This design was run with a modified .lib file in place of the original IHP SG13G2 PDK's. Gate delays, capacitances and power were changed (see the excerpt below), so these are not the results of the original IHP SG13G2. The PDK's .lef, .gds and wire RC files are unchanged.

--- src/rtl/bash_pkg.sv ---
// Shared types, command ids, keyword and response strings for the bash command sequencer.
package bash_pkg;

  localparam int unsigned MAX_LINE  = 32;
  localparam int unsigned CHAR_W    = 8;
  localparam int unsigned CNT_W     = 6;
  localparam int unsigned ID_W      = 3;
  localparam int unsigned TMR_W     = 8;
  localparam int unsigned ROM_CHARS = 31;
  localparam int unsigned ROM_W     = ROM_CHARS * CHAR_W;

  typedef enum logic [2:0] {
    ST_IDLE,
    ST_FETCH,
    ST_FETCH_GAP,
    ST_DECODE,
    ST_EMIT,
    ST_EMIT_GAP,
    ST_SOLVE,
    ST_WAIT_ACK
  } state_t;

  localparam logic [ID_W-1:0] CMD_EMPTY   = 3'd0;
  localparam logic [ID_W-1:0] CMD_ECHO    = 3'd1;
  localparam logic [ID_W-1:0] CMD_HELLO   = 3'd2;
  localparam logic [ID_W-1:0] CMD_HELP    = 3'd3;
  localparam logic [ID_W-1:0] CMD_UNKNOWN = 3'd7;

  localparam logic [4*CHAR_W-1:0] KW_ECHO  = "echo";
  localparam logic [5*CHAR_W-1:0] KW_HELLO = "hello";
  localparam logic [4*CHAR_W-1:0] KW_HELP  = "help";

  // Echo argument starts after the keyword plus exactly one separator space.
  localparam logic [CNT_W-1:0] ECHO_SKIP = 6'd5;

  // Strings are right-aligned in the vector; LEN gives the printable length.
  localparam logic [ROM_W-1:0] RESP_HELLO   = ROM_W'("Hello World!");
  localparam logic [ROM_W-1:0] RESP_HELP    = ROM_W'("echo hello help");
  localparam logic [ROM_W-1:0] RESP_UNKNOWN = ROM_W'("Unknown command");

  localparam logic [CNT_W-1:0] RESP_HELLO_LEN   = 6'd12;
  localparam logic [CNT_W-1:0] RESP_HELP_LEN    = 6'd15;
  localparam logic [CNT_W-1:0] RESP_UNKNOWN_LEN = 6'd15;

  // Character idx (0 = leftmost) of a right-aligned string, 0 past its end.
  function automatic logic [CHAR_W-1:0] str_char(input logic [ROM_W-1:0] s,
                                                 input logic [CNT_W-1:0] len,
                                                 input logic [CNT_W-1:0] idx);
    logic [CNT_W-1:0] rem;
    logic [CNT_W+2:0] sh;
    rem = len - idx - 6'd1;
    sh  = {rem, 3'b000};
    str_char = (idx < len) ? CHAR_W'(s >> sh) : '0;
  endfunction

endpackage

--- src/rtl/bash_resp_rom.sv ---
// Fixed response text lookup by command id and character index; 0 beyond each string.
module bash_resp_rom
  import bash_pkg::*;
(
  input  logic [ID_W-1:0]   cmd_id,
  input  logic [CNT_W-1:0]  index,
  output logic [CHAR_W-1:0] rom_char
);

  always_comb begin
    rom_char = '0;
    case (cmd_id)
      CMD_HELLO:   rom_char = str_char(RESP_HELLO, RESP_HELLO_LEN, index);
      CMD_HELP:    rom_char = str_char(RESP_HELP, RESP_HELP_LEN, index);
      CMD_UNKNOWN: rom_char = str_char(RESP_UNKNOWN, RESP_UNKNOWN_LEN, index);
      default:     rom_char = '0;
    endcase
  end

endmodule

--- src/rtl/bash_cmd_sequencer.sv ---
// Pulls a typed line from the terminal, decodes its first word and streams the response
// back, then pulses solved and waits (bounded) for the terminal's acknowledge.
module bash_cmd_sequencer
  import bash_pkg::*;
#(
  parameter int unsigned MAX_LINE    = bash_pkg::MAX_LINE,
  parameter int unsigned ACK_TIMEOUT = 15
) (
  input  logic              clk,
  input  logic              rst,
  input  logic              cmd_ready,
  input  logic [CNT_W-1:0]  cmd_len,
  input  logic [CHAR_W-1:0] cmd_char,
  output logic              cmd_next,
  output logic              resp_ready,
  output logic [CHAR_W-1:0] resp_char,
  input  logic              resp_next,
  output logic              solved,
  input  logic              solved_ack,
  output logic              busy,
  output logic [ID_W-1:0]   cmd_id
);

  localparam int unsigned AW = (MAX_LINE > 1) ? $clog2(MAX_LINE) : 1;

  state_t            state;
  logic [CNT_W-1:0]  count;
  logic [CNT_W-1:0]  resp_idx;
  logic [TMR_W-1:0]  timer;
  logic [CHAR_W-1:0] line_buf [MAX_LINE];

  logic              fetch_done_c;
  logic [CNT_W-1:0]  stored_len_c;
  logic [CNT_W-1:0]  word_len_c;
  logic              space_found_c;
  logic [ID_W-1:0]   dec_id_c;
  logic [ID_W-1:0]   rom_id_c;
  logic [CNT_W-1:0]  rom_idx_c;
  logic [CHAR_W-1:0] rom_char_c;
  logic [CNT_W:0]    echo_pos_c;
  logic [CHAR_W-1:0] echo_char_c;
  logic [CHAR_W-1:0] next_char_c;

  assign fetch_done_c = (cmd_char == '0) || (count == cmd_len) || !cmd_ready;
  assign stored_len_c = (32'(count) < MAX_LINE) ? count : CNT_W'(MAX_LINE);

  // Line buffer carries no reset; only the first stored_len_c entries are ever read.
  always_ff @(posedge clk) begin
    if (state == ST_FETCH && !fetch_done_c && 32'(count) < MAX_LINE) begin
      line_buf[count[AW-1:0]] <= cmd_char;
    end
  end

  // First word ends at the first space or at the end of the stored text.
  always_comb begin
    word_len_c    = stored_len_c;
    space_found_c = 1'b0;
    for (int unsigned i = 0; i < MAX_LINE; i++) begin
      if (!space_found_c && i < 32'(stored_len_c) && line_buf[AW'(i)] == 8'h20) begin
        word_len_c    = CNT_W'(i);
        space_found_c = 1'b1;
      end
    end
  end

  always_comb begin
    dec_id_c = CMD_UNKNOWN;
    if (stored_len_c == '0) begin
      dec_id_c = CMD_EMPTY;
    end else if (word_len_c == 6'd4 &&
                 {line_buf[0], line_buf[1], line_buf[2], line_buf[3]} == KW_ECHO) begin
      dec_id_c = CMD_ECHO;
    end else if (word_len_c == 6'd5 &&
                 {line_buf[0], line_buf[1], line_buf[2], line_buf[3], line_buf[4]} == KW_HELLO) begin
      dec_id_c = CMD_HELLO;
    end else if (word_len_c == 6'd4 &&
                 {line_buf[0], line_buf[1], line_buf[2], line_buf[3]} == KW_HELP) begin
      dec_id_c = CMD_HELP;
    end
  end

  // During DECODE the first response char is looked up from the not-yet-registered id.
  assign rom_id_c  = (state == ST_DECODE) ? dec_id_c : cmd_id;
  assign rom_idx_c = (state == ST_DECODE) ? '0 : resp_idx;

  bash_resp_rom u_rom (
    .cmd_id   (rom_id_c),
    .index    (rom_idx_c),
    .rom_char (rom_char_c)
  );

  assign echo_pos_c  = {1'b0, rom_idx_c} + {1'b0, ECHO_SKIP};
  assign echo_char_c = (echo_pos_c < {1'b0, stored_len_c}) ? line_buf[echo_pos_c[AW-1:0]] : '0;
  assign next_char_c = (rom_id_c == CMD_ECHO) ? echo_char_c : rom_char_c;

  // Sequencer FSM with registered outputs; cmd_next and solved are single-cycle pulses.
  always_ff @(posedge clk or posedge rst) begin
    if (rst) begin
      state      <= ST_IDLE;
      count      <= '0;
      resp_idx   <= '0;
      timer      <= '0;
      cmd_next   <= 1'b0;
      resp_ready <= 1'b0;
      resp_char  <= '0;
      solved     <= 1'b0;
      busy       <= 1'b0;
      cmd_id     <= CMD_EMPTY;
    end else begin
      cmd_next <= 1'b0;
      solved   <= 1'b0;
      case (state)
        ST_IDLE: begin
          if (cmd_ready) begin
            count <= '0;
            busy  <= 1'b1;
            state <= ST_FETCH;
          end
        end
        ST_FETCH: begin
          if (fetch_done_c) begin
            state <= ST_DECODE;
          end else begin
            if (count != '1) count <= count + 6'd1;
            cmd_next <= 1'b1;
            state    <= ST_FETCH_GAP;
          end
        end
        ST_FETCH_GAP: state <= ST_FETCH;
        ST_DECODE: begin
          cmd_id   <= dec_id_c;
          resp_idx <= '0;
          if (dec_id_c == CMD_EMPTY) begin
            solved <= 1'b1;
            state  <= ST_SOLVE;
          end else begin
            resp_ready <= 1'b1;
            resp_char  <= next_char_c;
            state      <= ST_EMIT;
          end
        end
        ST_EMIT: begin
          if (resp_next) begin
            resp_ready <= 1'b0;
            if (resp_char == '0) begin
              solved <= 1'b1;
              state  <= ST_SOLVE;
            end else begin
              resp_idx <= resp_idx + 6'd1;
              state    <= ST_EMIT_GAP;
            end
          end
        end
        ST_EMIT_GAP: begin
          resp_ready <= 1'b1;
          resp_char  <= next_char_c;
          state      <= ST_EMIT;
        end
        ST_SOLVE: begin
          // SOLVE plus WAIT_ACK together last ACK_TIMEOUT cycles without an ack.
          timer <= TMR_W'(ACK_TIMEOUT - 1);
          state <= ST_WAIT_ACK;
        end
        ST_WAIT_ACK: begin
          if (solved_ack || timer <= 8'd1) begin
            busy  <= 1'b0;
            state <= ST_IDLE;
          end else begin
            timer <= timer - 8'd1;
          end
        end
        default: state <= ST_IDLE;
      endcase
    end
  end

endmodule
--- config.mk ---
export PLATFORM = ihp-sg13g2
export DESIGN_NAME = bash_cmd_sequencer
export DESIGN_NICKNAME = d
export VERILOG_FILES = /design/src/rtl/bash_pkg.sv /design/src/rtl/bash_resp_rom.sv /design/src/rtl/bash_cmd_sequencer.sv
export SDC_FILE = /design/constraint.sdc
export NUM_CORES = 1
export LEC_CHECK = 0
export ABC_CLOCK_PERIOD_IN_PS = 3300
export BUFFER_PORTS_ARGS = -buffer_cell sg13g2_buf_2
export CAP_MARGIN = 15
export CORE_MARGIN = 22
export CORE_UTILIZATION = 23
export CTS_BUF_LIST = sg13g2_buf_4 sg13g2_buf_8
export CTS_CLUSTER_DIAMETER = 100
export DETAILED_ROUTE_END_ITERATION = 16
export LIB_FILES = /design/modified/sg13g2_stdcell_typ_1p20V_25C.lib
export PLACE_DENSITY = 0.48
export SLEW_MARGIN = 20
export SYNTH_ARGS = -nofsm -noshare
export SYNTH_HDL_FRONTEND = slang
export SYNTH_SLANG_ARGS = --single-unit
export TNS_END_PERCENT = 20
--- constraint.sdc ---
create_clock -name clk -period 3.3 [get_ports clk]
set_input_delay 0.33 -clock clk [delete_from_list [all_inputs] [get_ports clk]]
set_output_delay 0.33 -clock clk [all_outputs]
set_load 0.02 [all_outputs]
--- ihp-sg13g2_excerpts/config.mk ---
# From ihp-sg13g2/config.mk (excerpt)
# A value set with ?= is a default, which the design's own settings replace.
export DONT_USE_CELLS += \
sg13g2_lgcp_1 \
sg13g2_sighold \
sg13g2_slgcp_1 \
sg13g2_dfrbp_2
export IO_PLACER_V ?= Metal2
export IO_PLACER_H ?= Metal3
export CORE_MARGIN ?= 17.5
export PLACE_DENSITY ?= 0.65
export MIN_ROUTING_LAYER    ?= Metal2
export MAX_ROUTING_LAYER    ?= Metal5
--- ihp-sg13g2_excerpts/tech.lef ---
# From ihp-sg13g2/lef/sg13g2_tech.lef (excerpt)
LAYER Metal1
  TYPE ROUTING ;
  DIRECTION HORIZONTAL ;
  PITCH 0.42 ;
  WIDTH 0.16 ;
END Metal1
LAYER Metal2
  TYPE ROUTING ;
  DIRECTION VERTICAL ;
  PITCH 0.48 ;
  WIDTH 0.20 ;
END Metal2
LAYER Metal3
  TYPE ROUTING ;
  DIRECTION HORIZONTAL ;
  PITCH 0.42 ;
  WIDTH 0.20 ;
END Metal3
LAYER Metal4
  TYPE ROUTING ;
  DIRECTION VERTICAL ;
  PITCH 0.48 ;
  WIDTH 0.20 ;
END Metal4
LAYER Metal5
  TYPE ROUTING ;
  DIRECTION HORIZONTAL ;
  PITCH 0.42 ;
  WIDTH 0.20 ;
END Metal5
# From ihp-sg13g2/lef/sg13g2_stdcell.lef (excerpt)
SITE CoreSite
  CLASS CORE ;
  SIZE 0.48 BY 3.78 ;
END CoreSite
--- ihp-sg13g2_excerpts/setRC.tcl ---
# From ihp-sg13g2/setRC.tcl (excerpt)
# Resistance in kohm and capacitance in pF, per um of wire. Final timing uses extracted values instead.
set_layer_rc -layer Metal2 -resistance 2.53519E-03 -capacitance 1.69121E-04
set_layer_rc -layer Metal3 -resistance 1.54329E-03 -capacitance 1.82832E-04
set_layer_rc -layer Metal4 -resistance 6.31424E-04 -capacitance 1.66454E-04
set_layer_rc -layer Metal5 -resistance 6.84051E-04 -capacitance 8.57431E-05
set_wire_rc -signal -resistance 2.07259E-03 -capacitance 1.73072E-04
set_wire_rc -clock -resistance 2.48603E-03 -capacitance 1.44812E-04
--- ihp-sg13g2_excerpts/modified/cells.lib ---
/* modified .lib (not the original values) */
/* An excerpt, not the whole library; the values are the modified ones that the flow read. It holds,
   for a selection of cell families, the type with the most total area after synthesis of run 1. It
   also covers part of the worst setup path after synthesis of run 1. Delay tables are given for
   some arcs of that path, cut to the rows and columns near its slews and loads. Of an arc's
   conditions, only those that set its delay on the path are kept. The other tables are samples, cut
   to their first index points. Other cells, attributes and tables are omitted. */
/* /design/modified/sg13g2_stdcell_typ_1p20V_25C.lib (modified) */
library (sg13g2_stdcell_typ_1p20V_25C) {
  delay_model : table_lookup;
  capacitive_load_unit (1,pf);
  leakage_power_unit : "1pW";
  time_unit : "1ns";
  voltage_unit : "1V";
  nom_voltage : 1.2;
  power_lut_template (POWER_7x7ds1) {
    variable_1 : input_transition_time;
    variable_2 : total_output_net_capacitance;
  }
  lu_table_template (TIMING_DELAY_7x7ds1) {
    variable_1 : input_net_transition;
    variable_2 : total_output_net_capacitance;
  }
  power_lut_template (passive_POWER_7x1ds1) {
    variable_1 : input_transition_time;
  }
  cell (sg13g2_a21oi_1) {
    area : 9.072;
    cell_leakage_power : 140.807;
    pin (Y) {
      direction : "output";
      function : "!((A1*A2)+B1)";
    }
    pin (A1) {
      direction : "input";
      capacitance : 0.00247141;
    }
    pin (A2) {
      direction : "input";
      capacitance : 0.00250058;
    }
    pin (B1) {
      direction : "input";
      capacitance : 0.0023602;
    }
  }
  cell (sg13g2_a22oi_1) {
    area : 10.8486;
    pin (Y) {
      direction : "output";
      function : "!((A1*A2)+(B1*B2))";
      timing () {
        related_pin : "B2";
        timing_sense : negative_unate;
        timing_type : combinational;
        when : "(A1 * !A2)";
        cell_rise (TIMING_DELAY_7x7ds1) {
          index_1 ("0.0186, 0.0966");
          index_2 ("0.001, 0.0234, 0.039");
          values ( \
            "0.0381239, 0.141408, 0.211644", \
            "0.0598403, 0.168989, 0.239497" \
          );
        }
      }
    }
    pin (A1) {
      direction : "input";
      capacitance : 0.00254496;
    }
    pin (A2) {
      direction : "input";
      capacitance : 0.00253847;
    }
    pin (B1) {
      direction : "input";
      capacitance : 0.00249105;
    }
    pin (B2) {
      direction : "input";
      capacitance : 0.00247262;
    }
  }
  cell (sg13g2_and3_1) {
    area : 12.7008;
    cell_leakage_power : 219.993;
    pin (X) {
      direction : "output";
      function : "(A*B*C)";
      timing () {
        related_pin : "A";
        timing_sense : positive_unate;
        timing_type : combinational;
        cell_rise (TIMING_DELAY_7x7ds1) {
          index_1 ("0.0186, 0.0966");
          index_2 ("0.001, 0.0234, 0.039");
          values ( \
            "0.0467482, 0.0860642, 0.108925", \
            "0.063284, 0.102865, 0.125876" \
          );
        }
      }
    }
    pin (A) {
      direction : "input";
      capacitance : 0.00245965;
    }
    pin (B) {
      direction : "input";
      capacitance : 0.00243898;
    }
    pin (C) {
      direction : "input";
      capacitance : 0.00244681;
    }
  }
  cell (sg13g2_buf_1) {
    area : 7.2576;
    cell_leakage_power : 257.039;
    pin (X) {
      direction : "output";
      function : "A";
    }
    pin (A) {
      direction : "input";
      capacitance : 0.00201442;
    }
  }
  cell (sg13g2_buf_4) {
    area : 14.5152;
    pin (X) {
      direction : "output";
      function : "A";
      timing () {
        related_pin : "A";
        timing_sense : positive_unate;
        timing_type : combinational;
        cell_rise (TIMING_DELAY_7x7ds1) {
          index_1 ("0.0186, 0.0966, 0.174");
          index_2 ("0.001, 0.0936");
          values ( \
            "0.0503125, 0.103995", \
            "0.079919, 0.134441", \
            "0.100869, 0.157147" \
          );
        }
      }
    }
    pin (A) {
      direction : "input";
      capacitance : 0.00329491;
    }
  }
  cell (sg13g2_dfrbpq_1) {
    area : 48.9888;
    cell_leakage_power : 806.615;
    pin (Q) {
      direction : "output";
      function : "IQ";
      timing () {
        related_pin : "CLK";
        timing_sense : non_unate;
        timing_type : rising_edge;
        cell_fall (TIMING_DELAY_7x7ds1) {
          index_1 ("0.0186, 0.0966");
          index_2 ("0.001, 0.0234");
          values ( \
            "0.134228, 0.181933", \
            "0.166948, 0.214762" \
          );
        }
      }
    }
    pin (CLK) {
      direction : "input";
      capacitance : 0.00296356;
      internal_power () {
        rise_power (passive_POWER_7x1ds1) {
          index_1 ("0.0186, 0.0966, 0.174");
          values ( \
            "0.0100526, 0.00970106, 0.00972508" \
          );
        }
      }
    }
    pin (D) {
      direction : "input";
      capacitance : 0.00151899;
    }
    pin (RESET_B) {
      direction : "input";
      capacitance : 0.00544273;
    }
    ff (IQ,IQN) {
      clear : "RESET_B'";
      clocked_on : "CLK";
      next_state : "D";
    }
  }
  cell (sg13g2_inv_1) {
    area : 5.4432;
    cell_leakage_power : 97.0249;
    pin (Y) {
      direction : "output";
      function : "!(A)";
      timing () {
        related_pin : "A";
        timing_sense : negative_unate;
        timing_type : combinational;
        cell_rise (TIMING_DELAY_7x7ds1) {
          index_1 ("0.0186, 0.0966");
          index_2 ("0.001, 0.0234");
          values ( \
            "0.0129558, 0.053485", \
            "0.025095, 0.0802488" \
          );
        }
      }
    }
    pin (A) {
      direction : "input";
      capacitance : 0.00206456;
    }
  }
  cell (sg13g2_mux2_1) {
    area : 18.144;
    cell_leakage_power : 495.141;
    pin (X) {
      direction : "output";
      function : "(!S*A0)+(S*A1)";
      timing () {
        related_pin : "S";
        timing_sense : negative_unate;
        timing_type : combinational;
        when : "(A0 * !A1)";
        cell_fall (TIMING_DELAY_7x7ds1) {
          index_1 ("0.0186, 0.0966, 0.174");
          index_2 ("0.001, 0.0234");
          values ( \
            "0.11643, 0.171935", \
            "0.144473, 0.199917", \
            "0.162343, 0.217689" \
          );
        }
      }
      internal_power () {
        related_pin : "S";
        rise_power (POWER_7x7ds1) {
          index_1 ("0.0186, 0.0966, 0.174");
          index_2 ("0.001, 0.0234, 0.039");
          values ( \
            "0.00635374, 0.00662016, 0.00663941", \
            "0.0062898, 0.00654271, 0.00658359", \
            "0.00626796, 0.00647131, 0.00651443" \
          );
        }
      }
    }
    pin (A0) {
      direction : "input";
      capacitance : 0.0025303;
    }
    pin (A1) {
      direction : "input";
      capacitance : 0.002625;
    }
    pin (S) {
      direction : "input";
      capacitance : 0.00459578;
    }
  }
  cell (sg13g2_nand2_1) {
    area : 7.2576;
    cell_leakage_power : 155.992;
    pin (Y) {
      direction : "output";
      function : "!(A*B)";
    }
    pin (A) {
      direction : "input";
      capacitance : 0.00279935;
    }
    pin (B) {
      direction : "input";
      capacitance : 0.00288878;
    }
  }
  cell (sg13g2_nand3_1) {
    area : 9.072;
    pin (Y) {
      direction : "output";
      function : "!(A*B*C)";
      timing () {
        related_pin : "B";
        timing_sense : negative_unate;
        timing_type : combinational;
        cell_rise (TIMING_DELAY_7x7ds1) {
          index_1 ("0.0186, 0.0966, 0.174");
          index_2 ("0.001, 0.0234, 0.039");
          values ( \
            "0.0197899, 0.0623739, 0.0914027", \
            "0.0382215, 0.0914034, 0.121216", \
            "0.0483273, 0.114841, 0.147779" \
          );
        }
      }
    }
    pin (A) {
      direction : "input";
      capacitance : 0.00279338;
    }
    pin (B) {
      direction : "input";
      capacitance : 0.00291921;
    }
    pin (C) {
      direction : "input";
      capacitance : 0.00288979;
    }
  }
  cell (sg13g2_nor2_1) {
    area : 7.2576;
    cell_leakage_power : 171.652;
    pin (Y) {
      direction : "output";
      function : "!(A+B)";
    }
    pin (A) {
      direction : "input";
      capacitance : 0.0022197;
    }
    pin (B) {
      direction : "input";
      capacitance : 0.00213091;
    }
  }
  cell (sg13g2_nor3_2) {
    area : 16.3296;
    pin (Y) {
      direction : "output";
      function : "!(A+B+C)";
      timing () {
        related_pin : "A";
        timing_sense : negative_unate;
        timing_type : combinational;
        cell_rise (TIMING_DELAY_7x7ds1) {
          index_1 ("0.0186, 0.0966");
          index_2 ("0.001, 0.0468");
          values ( \
            "0.0425904, 0.167453", \
            "0.0578831, 0.184141" \
          );
        }
      }
    }
    pin (A) {
      direction : "input";
      capacitance : 0.00420457;
    }
    pin (B) {
      direction : "input";
      capacitance : 0.00419881;
    }
    pin (C) {
      direction : "input";
      capacitance : 0.00406745;
    }
  }
  cell (sg13g2_o21ai_1) {
    area : 9.072;
    cell_leakage_power : 173.497;
    pin (Y) {
      direction : "output";
      function : "!((A1+A2)*B1)";
      timing () {
        related_pin : "A1";
        timing_sense : negative_unate;
        timing_type : combinational;
        cell_rise (TIMING_DELAY_7x7ds1) {
          index_1 ("0.0186, 0.0966");
          index_2 ("0.001, 0.0234, 0.039");
          values ( \
            "0.043447, 0.145358, 0.21514", \
            "0.0619764, 0.166421, 0.236387" \
          );
        }
      }
      internal_power () {
        related_pin : "B1";
        rise_power (POWER_7x7ds1) {
          index_1 ("0.0186, 0.0966");
          index_2 ("0.001, 0.0234, 0.039");
          values ( \
            "0.00157079, 0.00204713, 0.00204006", \
            "0.00142854, 0.00182821, 0.00186435" \
          );
        }
      }
    }
    pin (A1) {
      direction : "input";
      capacitance : 0.0030344;
    }
    pin (A2) {
      direction : "input";
      capacitance : 0.00300654;
    }
    pin (B1) {
      direction : "input";
      capacitance : 0.00288867;
    }
  }
  cell (sg13g2_or4_1) {
    area : 14.5152;
    cell_leakage_power : 214.709;
    pin (X) {
      direction : "output";
      function : "(A+B+C+D)";
      timing () {
        related_pin : "C";
        timing_sense : positive_unate;
        timing_type : combinational;
        cell_fall (TIMING_DELAY_7x7ds1) {
          index_1 ("0.0186, 0.0966");
          index_2 ("0.001, 0.0234");
          values ( \
            "0.101405, 0.154255", \
            "0.117038, 0.170277" \
          );
        }
      }
    }
    pin (A) {
      direction : "input";
      capacitance : 0.00235494;
    }
    pin (B) {
      direction : "input";
      capacitance : 0.00227241;
    }
    pin (C) {
      direction : "input";
      capacitance : 0.00224259;
    }
    pin (D) {
      direction : "input";
      capacitance : 0.00216788;
    }
  }
  cell (sg13g2_tiehi) {
    area : 7.2576;
    cell_leakage_power : 136.455;
    pin (L_HI) {
      direction : "output";
      function : "1";
    }
  }
  cell (sg13g2_xnor2_1) {
    area : 14.5152;
    cell_leakage_power : 395.377;
    pin (Y) {
      direction : "output";
      function : "!(A^B)";
      timing () {
        related_pin : "A";
        timing_sense : non_unate;
        timing_type : combinational;
        cell_rise (TIMING_DELAY_7x7ds1) {
          index_1 ("0.0186, 0.0966, 0.174");
          index_2 ("0.001, 0.0234");
          values ( \
            "0.0337256, 0.115577", \
            "0.0508014, 0.135521", \
            "0.0614093, 0.152748" \
          );
        }
      }
    }
    pin (A) {
      direction : "input";
      capacitance : 0.00500339;
    }
    pin (B) {
      direction : "input";
      capacitance : 0.0045286;
    }
  }
}
The following results are with the modified .lib, not the original.
### The excerpt's cells in the synthesized netlist of run 1

Cells by type
* dfrbpq_1: number 294, area 14402.7 sq um
* mux2_1: number 269, area 4880.7 sq um
* o21ai_1: number 154, area 1397.1 sq um
* buf_1: number 186, area 1349.9 sq um
* nand2_1: number 174, area 1262.8 sq um
* nor2_1: number 113, area 820.1 sq um
* a21oi_1: number 77, area 698.5 sq um
* nand3_1: number 68, area 616.9 sq um
* a22oi_1: number 32, area 347.2 sq um
* inv_1: number 56, area 304.8 sq um
* or4_1: number 18, area 261.3 sq um
* xnor2_1: number 14, area 203.2 sq um
* and3_1: number 15, area 190.5 sq um
* buf_4: number 7, area 101.6 sq um
* nor3_2: number 3, area 49.0 sq um
* tiehi: number 1, area 7.3 sq um
* other types (22): number 358, area 4862.6 sq um
* total: number 1839, area 31756.2 sq um

### Slew, load and delay along the worst setup path after synthesis of run 1

No wires, ideal clock.

* path type: reg-to-reg
* launch clock arrival: 0.0000 ns

Arc by arc
* dfrbpq_1: timing arc CLK->Q, edges rise->fall, input transition 0.0000 ns, output load 0.0149 pF, arc delay 0.1560 ns, arrival at the output 0.1560 ns
* buf_16: timing arc A->X, edges fall->fall, input transition 0.0473 ns, output load 0.0237 pF, arc delay 0.0574 ns, arrival at the output 0.2134 ns
* nor3_2: timing arc A->Y, edges fall->rise, input transition 0.0152 ns, output load 0.0108 pF, arc delay 0.0685 ns, arrival at the output 0.2820 ns
* buf_8: timing arc A->X, edges rise->rise, input transition 0.0627 ns, output load 0.0306 pF, arc delay 0.0632 ns, arrival at the output 0.3451 ns
* nand3_1: timing arc C->Y, edges rise->fall, input transition 0.0217 ns, output load 0.0071 pF, arc delay 0.0637 ns, arrival at the output 0.4088 ns
* a22oi_1: timing arc B2->Y, edges fall->rise, input transition 0.0569 ns, output load 0.0060 pF, arc delay 0.0724 ns, arrival at the output 0.4812 ns
* nand3_1: timing arc C->Y, edges rise->fall, input transition 0.0708 ns, output load 0.0032 pF, arc delay 0.0588 ns, arrival at the output 0.5400 ns
* buf_4: timing arc A->X, edges fall->fall, input transition 0.0364 ns, output load 0.0108 pF, arc delay 0.0552 ns, arrival at the output 0.5953 ns
* or4_1: timing arc C->X, edges fall->fall, input transition 0.0172 ns, output load 0.0032 pF, arc delay 0.1062 ns, arrival at the output 0.7014 ns
* buf_4: timing arc A->X, edges fall->fall, input transition 0.0260 ns, output load 0.0090 pF, arc delay 0.0508 ns, arrival at the output 0.7522 ns
* nor4_2: timing arc A->Y, edges fall->rise, input transition 0.0160 ns, output load 0.0023 pF, arc delay 0.0722 ns, arrival at the output 0.8244 ns
* or3_2: timing arc B->X, edges rise->rise, input transition 0.0512 ns, output load 0.0078 pF, arc delay 0.0611 ns, arrival at the output 0.8855 ns
* buf_8: timing arc A->X, edges rise->rise, input transition 0.0196 ns, output load 0.0150 pF, arc delay 0.0439 ns, arrival at the output 0.9294 ns
* mux2_1: timing arc S->X, edges rise->fall, input transition 0.0150 ns, output load 0.0028 pF, arc delay 0.1196 ns, arrival at the output 1.0490 ns
* nand3_1: timing arc B->Y, edges fall->rise, input transition 0.0294 ns, output load 0.0034 pF, arc delay 0.0271 ns, arrival at the output 1.0762 ns
* buf_4: timing arc A->X, edges rise->rise, input transition 0.0233 ns, output load 0.0270 pF, arc delay 0.0672 ns, arrival at the output 1.1434 ns
* mux2_1: timing arc S->X, edges rise->fall, input transition 0.0312 ns, output load 0.0023 pF, arc delay 0.1241 ns, arrival at the output 1.2675 ns
* a21o_1: timing arc A2->X, edges fall->fall, input transition 0.0281 ns, output load 0.0015 pF, arc delay 0.0826 ns, arrival at the output 1.3501 ns

* arrival time: 1.3501 ns
* required time: 3.1981 ns
* path slack: 1.8481 ns

The following results are with the modified .lib, not the original.
==> results.py, run 1 <==
metrics = {
    "routing": {
        "avgViaCountPerCell": 6.87,
        "routed_wl_um": 86800,
        "dr.pass1.iters": 5,
        "vias": 14500,
        "postRouteAntennaNets": 0,
        "wl_per_cell_um": 41.1,
        "drt_first_iter_violations": 984,
        "drc_errors": 0,
    },
    "sta": {
        "fin_hold_ws_ns": 0.216,
        "clock_skew_ns": 0.0102,
        "drv_slew": 0,
        "drv_fanout": 0,
        "fmax_mhz": 450,
        "min_period_ns": 2.22,
        "tightest_slew_ns": 0.630,
        "hold_viol_final": 0,
        "setup_violations": 0,
        "fin_crit_sh_pct": 67.4,
        "rsz0062_at_grt": "false",
        "finalSetupTns_ns": 0,
        "slew_headroom_pct": 74.9,
    },
    "critical_path": {
        "reg2reg_slack_ns": 1.08,
        "crit_fanout": 8,
        "cp.required_ns": 3.41,
        "critical_path_cell_count": 10,
        "critPathBufInv": 2,
        "critPathKind": "reg -> reg",
        "r2r-start": "resp_idx[0]$_DFFE_PP0P_",
        "r2r_end": "resp_char[6]$_DFFE_PP0P_",
        "critPathArrivalTime_ns": 2.33,
        "start_kind": "register",
        "cp-endpoint": "resp_char[6]$_DFFE_PP0P_",
        "crit_path_cell_trace": "inv_1 > nand2_1 > a21oi_1 > buf_1 > mux4_1 > mux4_1 > mux2_1 > nand2_1 > o21ai_1 > a21o_1",
        "cp-end-kind": "register",
        "crit_path_start": "resp_idx[0]$_DFFE_PP0P_",
        "critPathTopFamily": "compound AO/OA/AOI/OAI gates",
        "cpPeakStageDelay_ns": 0.54,
        "rr_worst_depth": 10,
        "crit_slowest_cell": "a21oi_1",
    },
    "global_route": {
        "metal3_usage_pct": 11.3,
        "overflow": 0,
        "grt_usage_pct": 6.44,
        "antenna_found_initial": 0,
        "grt_pass1_wl_um": 124000,
        "busiest_layer": "Metal2",
        "grt_util_metal4_pct": 0.185,
        "grt_pass1_vias": 15000,
        "grt_max_degree": 9,
        "use_metal2_pct": 14.6,
    },
    "layout": {
        "multi_input_comb_area_um2": 15200,
        "drive_gt1_share_pct": 4.78,
        "finalNonFillerCells": 2112,
        "regArea_um2": 14400,
        "fillerInstances": 9457,
        "area_growth_pct": 8.42,
        "final_nets": 2127,
        "antenna_cells": 0,
        "stdcell_area_um2": 34400,
    },
    "synthesis": {
        "synth_top_area_share_pct": 45.4,
        "synth_cell_types": 38,
        "synth-seq-area-share_pct": 45.4,
        "ys_ff_latch": 294,
        "syn_inst": 1839,
        "ys_warn_count": 1,
        "avgSynthCellArea_um2": 17.3,
        "yosys.area.top_type": "dfrbpq_1",
        "yosysMostFrequentCell": "dfrbpq_1",
        "synthTopCellsByArea": "dfrbpq_1 (45%), mux2_1 (15%), o21ai_1 (4.4%)",
        "yosys-top-cells-count": "dfrbpq_1 (294), mux2_1 (269), buf_1 (186)",
        "ys.flop_type": "dfrbpq_1",
        "syn_area_um2": 31800,
    },
    "clock_tree": {
        "insertion_delay_ns": 0.22,
        "cts_resized": 0,
        "cts_hold_buf": 0,
        "cts_tree": "done",
        "cts_buffers": 48,
        "cts_num_sinks": 294,
        "cts_buffer_depth": 3,
        "cts_root_buf": "buf_8",
        "cts-htree-levels": 3,
        "path_clk_slew_ns": 0.02,
        "cts_setup_buffers": 0,
    },
    "floorplanning": {
        "nWellTaps": 0,
        "boundaryPins": 34,
        "start_util_pct": 23.1,
        "die_x_um": 416,
        "dieHeight_um": 416,
        "core_area_um2": 137000,
        "row_count": 98,
        "die_area_um2": 173000,
    },
    "hold_path": {
        "whs_path_depth": 2,
        "hold_path.class": "reg -> reg",
    },
    "place": {
        "dp_hpwl_um": 69100,
        "dpl.cell_count": 2058,
        "portBuffers": 33,
        "gp_congestion": 0.505,
        "placed_area_um2": 33200,
    },
    "power_and_ir_drop": {
        "leakage_nw": 15200,
        "max-vdd-ir-drop_uv": 5770,
        "p_per_area_nw_per_um2": 251,
    },
    "flow_run": {
        "drv_cap": 0,
    },
    "run_status": {
        "status": "finished, final reports clean",
    },
}
how the worst min path moves through the flow:
| stage | from | endpoint | slack [ns] |
|---|---|---|---|
| finish | timer[7]$_DFFE_PP0P_ | timer[7]$_DFFE_PP0P_ | 0.22 |
| global route | cmd_char[5] | line_buf[19][5]$_DFFE_PP_ | 0.21 |
| CTS | timer[7]$_DFFE_PP0P_ | timer[7]$_DFFE_PP0P_ | 0.22 |
| detailed placement | timer[7]$_DFFE_PP0P_ | timer[7]$_DFFE_PP0P_ | 0.21 |
| global placement | timer[7]$_DFFE_PP0P_ | timer[7]$_DFFE_PP0P_ | 0.21 |
| floorplan | timer[7]$_DFFE_PP0P_ | timer[7]$_DFFE_PP0P_ | 0.20 |
state kept, by name (all words and copies together), names as in the netlist:
signal      cells
cmd_next        1
resp_ready      1
state           3
busy            1
timer           8
line_buf      256
resp_idx        6
resp_char       8
solved          1
count           6
cmd_id          3
metrics by stage:
| step | power, mW | util [%] | setup WS, ns |
|---|---|---|---|
| finish | 8.65 | 25.0 | 1.08 |
| global placement | 6.82 | 24.1 | 1.15 |
| CTS | 8.62 | 25.0 | 1.12 |
| global route | 8.98 | 25.0 | 0.973 |
| floorplan | 6.10 | - | 1.85 |
| detailed placement | 6.82 | 24.1 | 1.14 |
metal layers:
metal   share of wire (%)  routed length, µm
Metal4                3.5               3000
Metal2                 48              41700
Metal3                 48              41900
Metal5               0.22                194
worst reg2reg max path, stage by stage, from the launching register on:
cell	delay, ns
dfrbpq_1	0.18
inv_1	0.09
nand2_1	0.23
a21oi_1	0.54
buf_1	0.27
mux4_1	0.27
mux4_1	0.23
mux2_1	0.16
nand2_1	0.04
o21ai_1	0.04
a21o_1	0.08
cell usage in the layout, fill, tap and decap left out, types with 16 or more instances in the layout:
cell and count:
a21oi_1 77, a221oi_1 24, a22oi_1 32, buf_1 158, buf_2 33, buf_8 50, dfrbpq_1 294, inv_1 56
mux2_1 269, mux4_1 33, nand2_1 174, nand2b_1 47, nand3_1 68, nand4_1 32, nor2_1 113, nor2b_1 16
nor3_1 26, nor4_1 62, o21ai_1 154, or4_1 18, tiehi 256
where the power goes:
group          internal (mW)  switching, mW
combinational          0.620           1.32
sequential              4.71          0.190
clock                  0.824          0.976
total                   6.16           2.48
layout make-up:
| class | instances | area share, % |
|---|---|---|
| Clock buffer | 50 | 3.43 |
| Clock inverter | 4 | 0.169 |
| Inverter | 58 | 0.927 |
| Multi-Input combinational cell | 1259 | 44.1 |
| Sequential cell | 294 | 41.8 |
| Tie cell | 256 | 5.40 |
| Timing Repair Buffer | 191 | 4.20 |
cells by family after synthesis:
kind of cell	after synthesis	synth area share, %
buf+inv	285	6.87
xor+xnor	17	0.777
compound gates	303	9.43
mux	302	19.3
flops	294	45.4
simple gates	637	18.2
other cells	1	0.0229
(Power assumes the default switching activity.)
==> inputs of run 2 (changes only) <==
Settings changed: ABC_CLOCK_PERIOD_IN_PS 3300 to 2100.
Clock period 3.3 ns to 2.1 ns, I/O delays scaled along.
The following results are with the modified .lib, not the original.
==> run 2 against run 1 <==
Via count is 0.48% lower. Global-route usage is 0.092 points lower. Combinational power is 57% higher. Flip-flop and latch count stayed put. Routed wire length is 2.1% lower. Setup slack worse by 0.77 ns. Critical path type unchanged. Sequential share of layout area is 0.17 points lower. Clock power is 57% higher.
==> results.py, run 2 (synthesis results as in run 1) <==
metrics = {
    "power_and_ir_drop": {
        "seqPwrFrac_pct": 56.7,
        "leakage_nw": 15200,
        "combPwrFrac_pct": 22.4,
        "power_mw": 13.6,
        "clockPowerShare_pct": 20.9,
        "max-vdd-ir-drop_uv": 6230,
        "internal_power_mw": 9.68,
        "p_sw_mw": 3.89,
        "swShare_pct": 28.6,
        "p_per_area_nw_per_um2": 393,
    },
    "routing": {
        "drt_first_iter_violations": 1066,
        "avgViaCountPerCell": 6.79,
        "wl_metal2_um": 39700,
        "wl_metal4_um": 4070,
        "postRouteAntennaNets": 0,
        "dr.pass1.iters": 5,
        "wl_per_cell_um": 39.9,
        "routed_wl_um": 84900,
        "drc_errors": 0,
        "wl_metal3_um": 41200,
        "vias": 14400,
    },
    "clock_tree": {
        "cts_tree": "done",
        "cts_buffers": 48,
        "cts_num_sinks": 294,
        "cts_setup_buffers": 0,
        "cts_resized": 0,
        "insertion_delay_ns": 0.21,
        "path_clk_slew_ns": 0.03,
        "cts_hold_buf": 0,
        "cts_root_buf": "buf_8",
        "cts_buffer_depth": 3,
        "cts-htree-levels": 3,
    },
    "sta": {
        "setup_violations": 0,
        "clock_skew_ns": 0.0133,
        "fin_crit_sh_pct": 85.3,
        "drv_slew": 0,
        "rsz0062_at_grt": "false",
        "tightest_slew_ns": 0.409,
        "min_period_ns": 1.79,
        "slew_headroom_pct": 83.7,
        "finalSetupTns_ns": 0,
        "drv_fanout": 0,
        "fmax_mhz": 558,
        "hold_viol_final": 0,
    },
    "critical_path": {
        "cpPeakStageDelay_ns": 0.20,
        "critPathKind": "reg -> reg",
        "crit_path_frequent_cell": "buf_1",
        "crit_fanout": 8,
        "crit_slowest_cell": "a221oi_1",
        "critPathArrivalTime_ns": 1.91,
        "cp-end-kind": "register",
        "critPathTopFamily": "compound AO/OA/AOI/OAI gates",
        "start_kind": "register",
        "cp.required_ns": 2.22,
        "crit_path_cell_trace": "buf_1 > buf_1 > inv_2 > buf_1 > nand3_1 > o21ai_1 > nand4_1 > nor4_1 > a21o_1 > nand4_1 > a221oi_1 > buf_1 > a21o_1 > a22oi_1 > nand2_1",
        "critPathBufInv": 5,
    },
    "floorplanning": {
        "die_area_um2": 173000,
        "boundaryPins": 34,
        "nWellTaps": 0,
        "row_count": 98,
        "start_util_pct": 23.1,
        "core_area_um2": 137000,
        "dieHeight_um": 416,
        "die_x_um": 416,
    },
    "layout": {
        "layout.cells.most_common": "dfrbpq_1",
        "largest_register_ffs": 256,
        "area_growth_pct": 8.85,
        "mostFrequentLayoutCells": "dfrbpq_1 (294), mux2_1 (269), tiehi (256)",
        "antenna_cells": 0,
        "final_nets": 2142,
        "stdcell_area_um2": 34600,
        "finalNonFillerCells": 2127,
        "post-route-util_pct": 25.1,
        "drive_gt1_share_pct": 5.27,
    },
    "global_route": {
        "grt_usage_pct": 6.35,
        "grt_pass1_wl_um": 122000,
        "antenna_found_initial": 0,
        "grt_pass1_vias": 15000,
        "grt_max_degree": 9,
        "overflow": 0,
    },
    "place": {
        "portBuffers": 33,
        "placed_area_um2": 33300,
        "gp_congestion": 0.536,
        "dp_hpwl_um": 67700,
        "dpl.cell_count": 2073,
    },
    "hold_path": {
        "hold_path.class": "in -> reg",
    },
    "flow_run": {
        "drv_cap": 0,
    },
    "run_status": {
        "status": "finished, final reports clean",
    },
}
[run 2: final timing paths]
path                                      startpoint                        to  slack [ns]  cells after the start
worst min register to register  timer[7]$_DFFE_PP0P_      timer[7]$_DFFE_PP0P_        0.22                      2
max in group asynchronous                        rst  resp_char[0]$_DFFE_PP0P_        1.40                      5
worst max register to register  count[2]$_DFFE_PP0P_  resp_char[3]$_DFFE_PP0P_        0.31                     15
min in group asynchronous                        rst        cmd_next$_DFF_PP0_        0.24                      2
worst max-delay path            count[2]$_DFFE_PP0P_  resp_char[3]$_DFFE_PP0P_        0.31                     15
worst min-delay path                       resp_next          solved$_DFF_PP0_        0.15                      3
[run 2: metal layers]
metal / track usage (%) / vias to the layer above / part of all wire [%]
Metal1: - / 7063 / -
Metal3: 11.1 / 486 / 48
Metal5: 0 / - / 0.028
Metal2: 14.3 / 6889 / 47
Metal4: 0.329 / 4 / 4.8
[run 2: metrics by stage]
stage / hold slack, ns / setup WS [ns]
after floorplan: 0.198 / 0.648
after global placement: 0.207 / 0.352
after detailed placement: 0.210 / 0.366
after CTS: 0.107 / 0.356
after global routing: 0.112 / 0.174
final: 0.146 / 0.309
[run 2: final cells by class]
type | instances | area, µm²
clock inverter | 4 | 65.3
multi-input combinational | 1259 | 15200
fill | 9430 | 103000
sequential | 294 | 14400
clock buffer | 50 | 1170
tie | 256 | 1860
timing repair buffer | 206 | 1590
inverter | 58 | 319
[run 2: power groups by stage]
stage / registers (mW) / clock network, mW / logic (mW)
global route: 7.74 / 3.09 / 3.35
detailed placement: 7.76 / 0 / 3.00
finish: 7.70 / 2.84 / 3.05
floorplan: 7.60 / 0 / 1.97
global placement: 7.75 / 0 / 3.01
CTS: 7.70 / 2.87 / 3.02
[run 2: worst reg2reg max path, delay by kind of cell, from the launching register on]
| family | cells | stage delay [ns] |
|---|---|---|
| AOI/OAI and AO/OA | 5 | 0.62 |
| and+or+nand+nor | 5 | 0.44 |
| buffers and inverters | 5 | 0.45 |
| DFF | 1 | 0.18 |
==> inputs of run 3 (changes only) <==
Settings changed: ABC_CLOCK_PERIOD_IN_PS 2100 to 2000.
Clock period 2.1 ns to 2 ns, I/O delays scaled along.
The following results are with the modified .lib, not the original.
==> run 3 against run 2 <==
Sequential power rose by 5.1%. Power rose by 5.3%. Register-to-register slack got worse by 0.11 ns. Critical endpoint is now resp_char[6]$_DFFE_PP0P_. Highest routed layer unchanged.
==> results.py, run 3 (synthesis results as in run 1) <==
metrics = {
    "run_status": {
        "status": "finished, final reports clean",
    },
    "critical_path": {
        "critPathKind": "reg -> reg",
        "critPathArrivalTime_ns": 1.91,
        "cp-end-kind": "register",
        "cp.required_ns": 2.11,
        "start_kind": "register",
        "crit_fanout": 6,
    },
    "hold_path": {
        "hold_path.class": "in -> reg",
    },
    "place": {
        "dpl.cell_count": 2088,
        "dp_hpwl_um": 68600,
        "dp_slack_ns": 0.215,
        "portBuffers": 33,
        "gp_congestion": 0.497,
    },
    "routing": {
        "drc_errors": 0,
        "avgViaCountPerCell": 6.83,
        "routed_wl_um": 86000,
        "wl_metal2_um": 40700,
        "postRouteAntennaNets": 0,
        "wl_metal4_um": 3860,
        "dr.pass1.iters": 5,
        "vias": 14600,
        "drt_first_iter_violations": 1037,
        "wl_per_cell_um": 40.1,
        "wl_metal3_um": 41400,
    },
    "sta": {
        "finalSetupTns_ns": 0,
        "slew_headroom_pct": 87.8,
        "fin_hold_ws_ns": 0.130,
        "drv_fanout": 0,
        "min_period_ns": 1.80,
        "drv_slew": 0,
        "setup_violations": 0,
        "rsz0062_at_grt": "false",
        "setup_slack_ns": 0.197,
        "fmax_mhz": 555,
        "hold_viol_final": 0,
        "fin_crit_sh_pct": 90.1,
        "clock_skew_ns": 0.0195,
        "tightest_slew_ns": 0.305,
    },
    "layout": {
        "mostFrequentLayoutCells": "dfrbpq_1 (294), mux2_1 (269), tiehi (256)",
        "final_nets": 2157,
        "drive_gt1_share_pct": 5.46,
        "largest_register_ffs": 256,
        "area_growth_pct": 9.18,
        "layout.cells.most_common": "dfrbpq_1",
        "fillerInstances": 9398,
        "antenna_cells": 0,
        "finalNonFillerCells": 2142,
    },
    "floorplanning": {
        "core_area_um2": 137000,
        "nWellTaps": 0,
        "start_util_pct": 23.1,
        "die_area_um2": 173000,
        "dieHeight_um": 416,
        "row_count": 98,
        "boundaryPins": 34,
        "die_x_um": 416,
    },
    "global_route": {
        "antenna_found_initial": 0,
        "grt_max_degree": 9,
        "grt_usage_pct": 6.42,
        "overflow": 0,
        "grt_pass1_wl_um": 123000,
        "grt_pass1_vias": 15200,
    },
    "flow_run": {
        "drv_cap": 0,
    },
    "clock_tree": {
        "cts_resized": 0,
        "cts_buffer_depth": 3,
        "cts_buffers": 48,
        "insertion_delay_ns": 0.22,
        "cts_hold_buf": 0,
        "path_clk_slew_ns": 0.03,
        "cts_tree": "done",
        "cts_root_buf": "buf_8",
        "cts_num_sinks": 294,
        "cts_setup_buffers": 0,
        "cts-htree-levels": 3,
    },
    "power_and_ir_drop": {
        "leakage_nw": 15200,
        "p_per_area_nw_per_um2": 413,
        "max-vdd-ir-drop_uv": 6880,
    },
}
run 3: area by class of cell:
type,instances,area (µm²),area share (%)
clock buffers,50,1170,3.38
clock inverters,4,58.1,0.167
inverters,58,319,0.921
multi-input cells,1259,15200,43.7
flip-flops and latches,294,14400,41.5
tie cells,256,1860,5.36
repair buffers,221,1700,4.90
run 3: critical path, stage by stage (launching register included):
cell and delay [ns]:
dfrbpq_1 0.22, buf_1 0.11, nand2_1 0.13, nand3_1 0.08, a22oi_1 0.08, o21ai_1 0.11
o21ai_1 0.06, a21o_1 0.11, nor4_1 0.13, nand4_1 0.10, a221oi_1 0.27, buf_1 0.12
nand2_1 0.04, o21ai_1 0.07, a21o_1 0.06
run 3: final timing paths:
| check | startpoint | endpoint | slack [ns] | cells past startpoint |
|---|---|---|---|---|
| worst max-delay path | count[1]$_DFFE_PP0P_ | resp_char[6]$_DFFE_PP0P_ | 0.20 | 14 |
| worst min-delay path | resp_next | solved$_DFF_PP0_ | 0.13 | 3 |
| worst max register to register | count[1]$_DFFE_PP0P_ | resp_char[6]$_DFFE_PP0P_ | 0.20 | 14 |
| worst min register to register | timer[7]$_DFFE_PP0P_ | timer[7]$_DFFE_PP0P_ | 0.22 | 2 |
| max in group asynchronous | rst | solved$_DFF_PP0_ | 1.38 | 4 |
| min in group asynchronous | rst | resp_idx[3]$_DFFE_PP0P_ | 0.24 | 2 |
run 3: report_power, final:
group | total, mW | switching (mW) | internal, mW
Clock | 3.00 | 1.64 | 1.35
Sequential | 8.09 | 0.314 | 7.77
Combinational | 3.22 | 2.16 | 1.06
Total | 14.3 | 4.12 | 10.2
run 3: metrics by stage:
| step | utilization (%) | total power, mW | area, µm² |
|---|---|---|---|
| 6_report | 25.2 | 14.3 | 34700 |
| 5_1_grt | 25.2 | 14.9 | 34700 |
| 4_1_cts | 25.2 | 14.3 | 34700 |
| 3_5_place_dp | 24.3 | 11.3 | 33400 |
| 3_3_place_gp | 24.3 | 11.3 | 33400 |
| 2_1_floorplan | - | 10.1 | 33600 |
run 3: layer usage:
layer | track usage [%] | vias up | part of all wire [%]
Metal3 | 11.2 | 494 | 48
Metal2 | 14.6 | 7037 | 47
Metal5 | 0 | - | 0.047
Metal1 | - | 7094 | -
Metal4 | 0.261 | 11 | 4.5
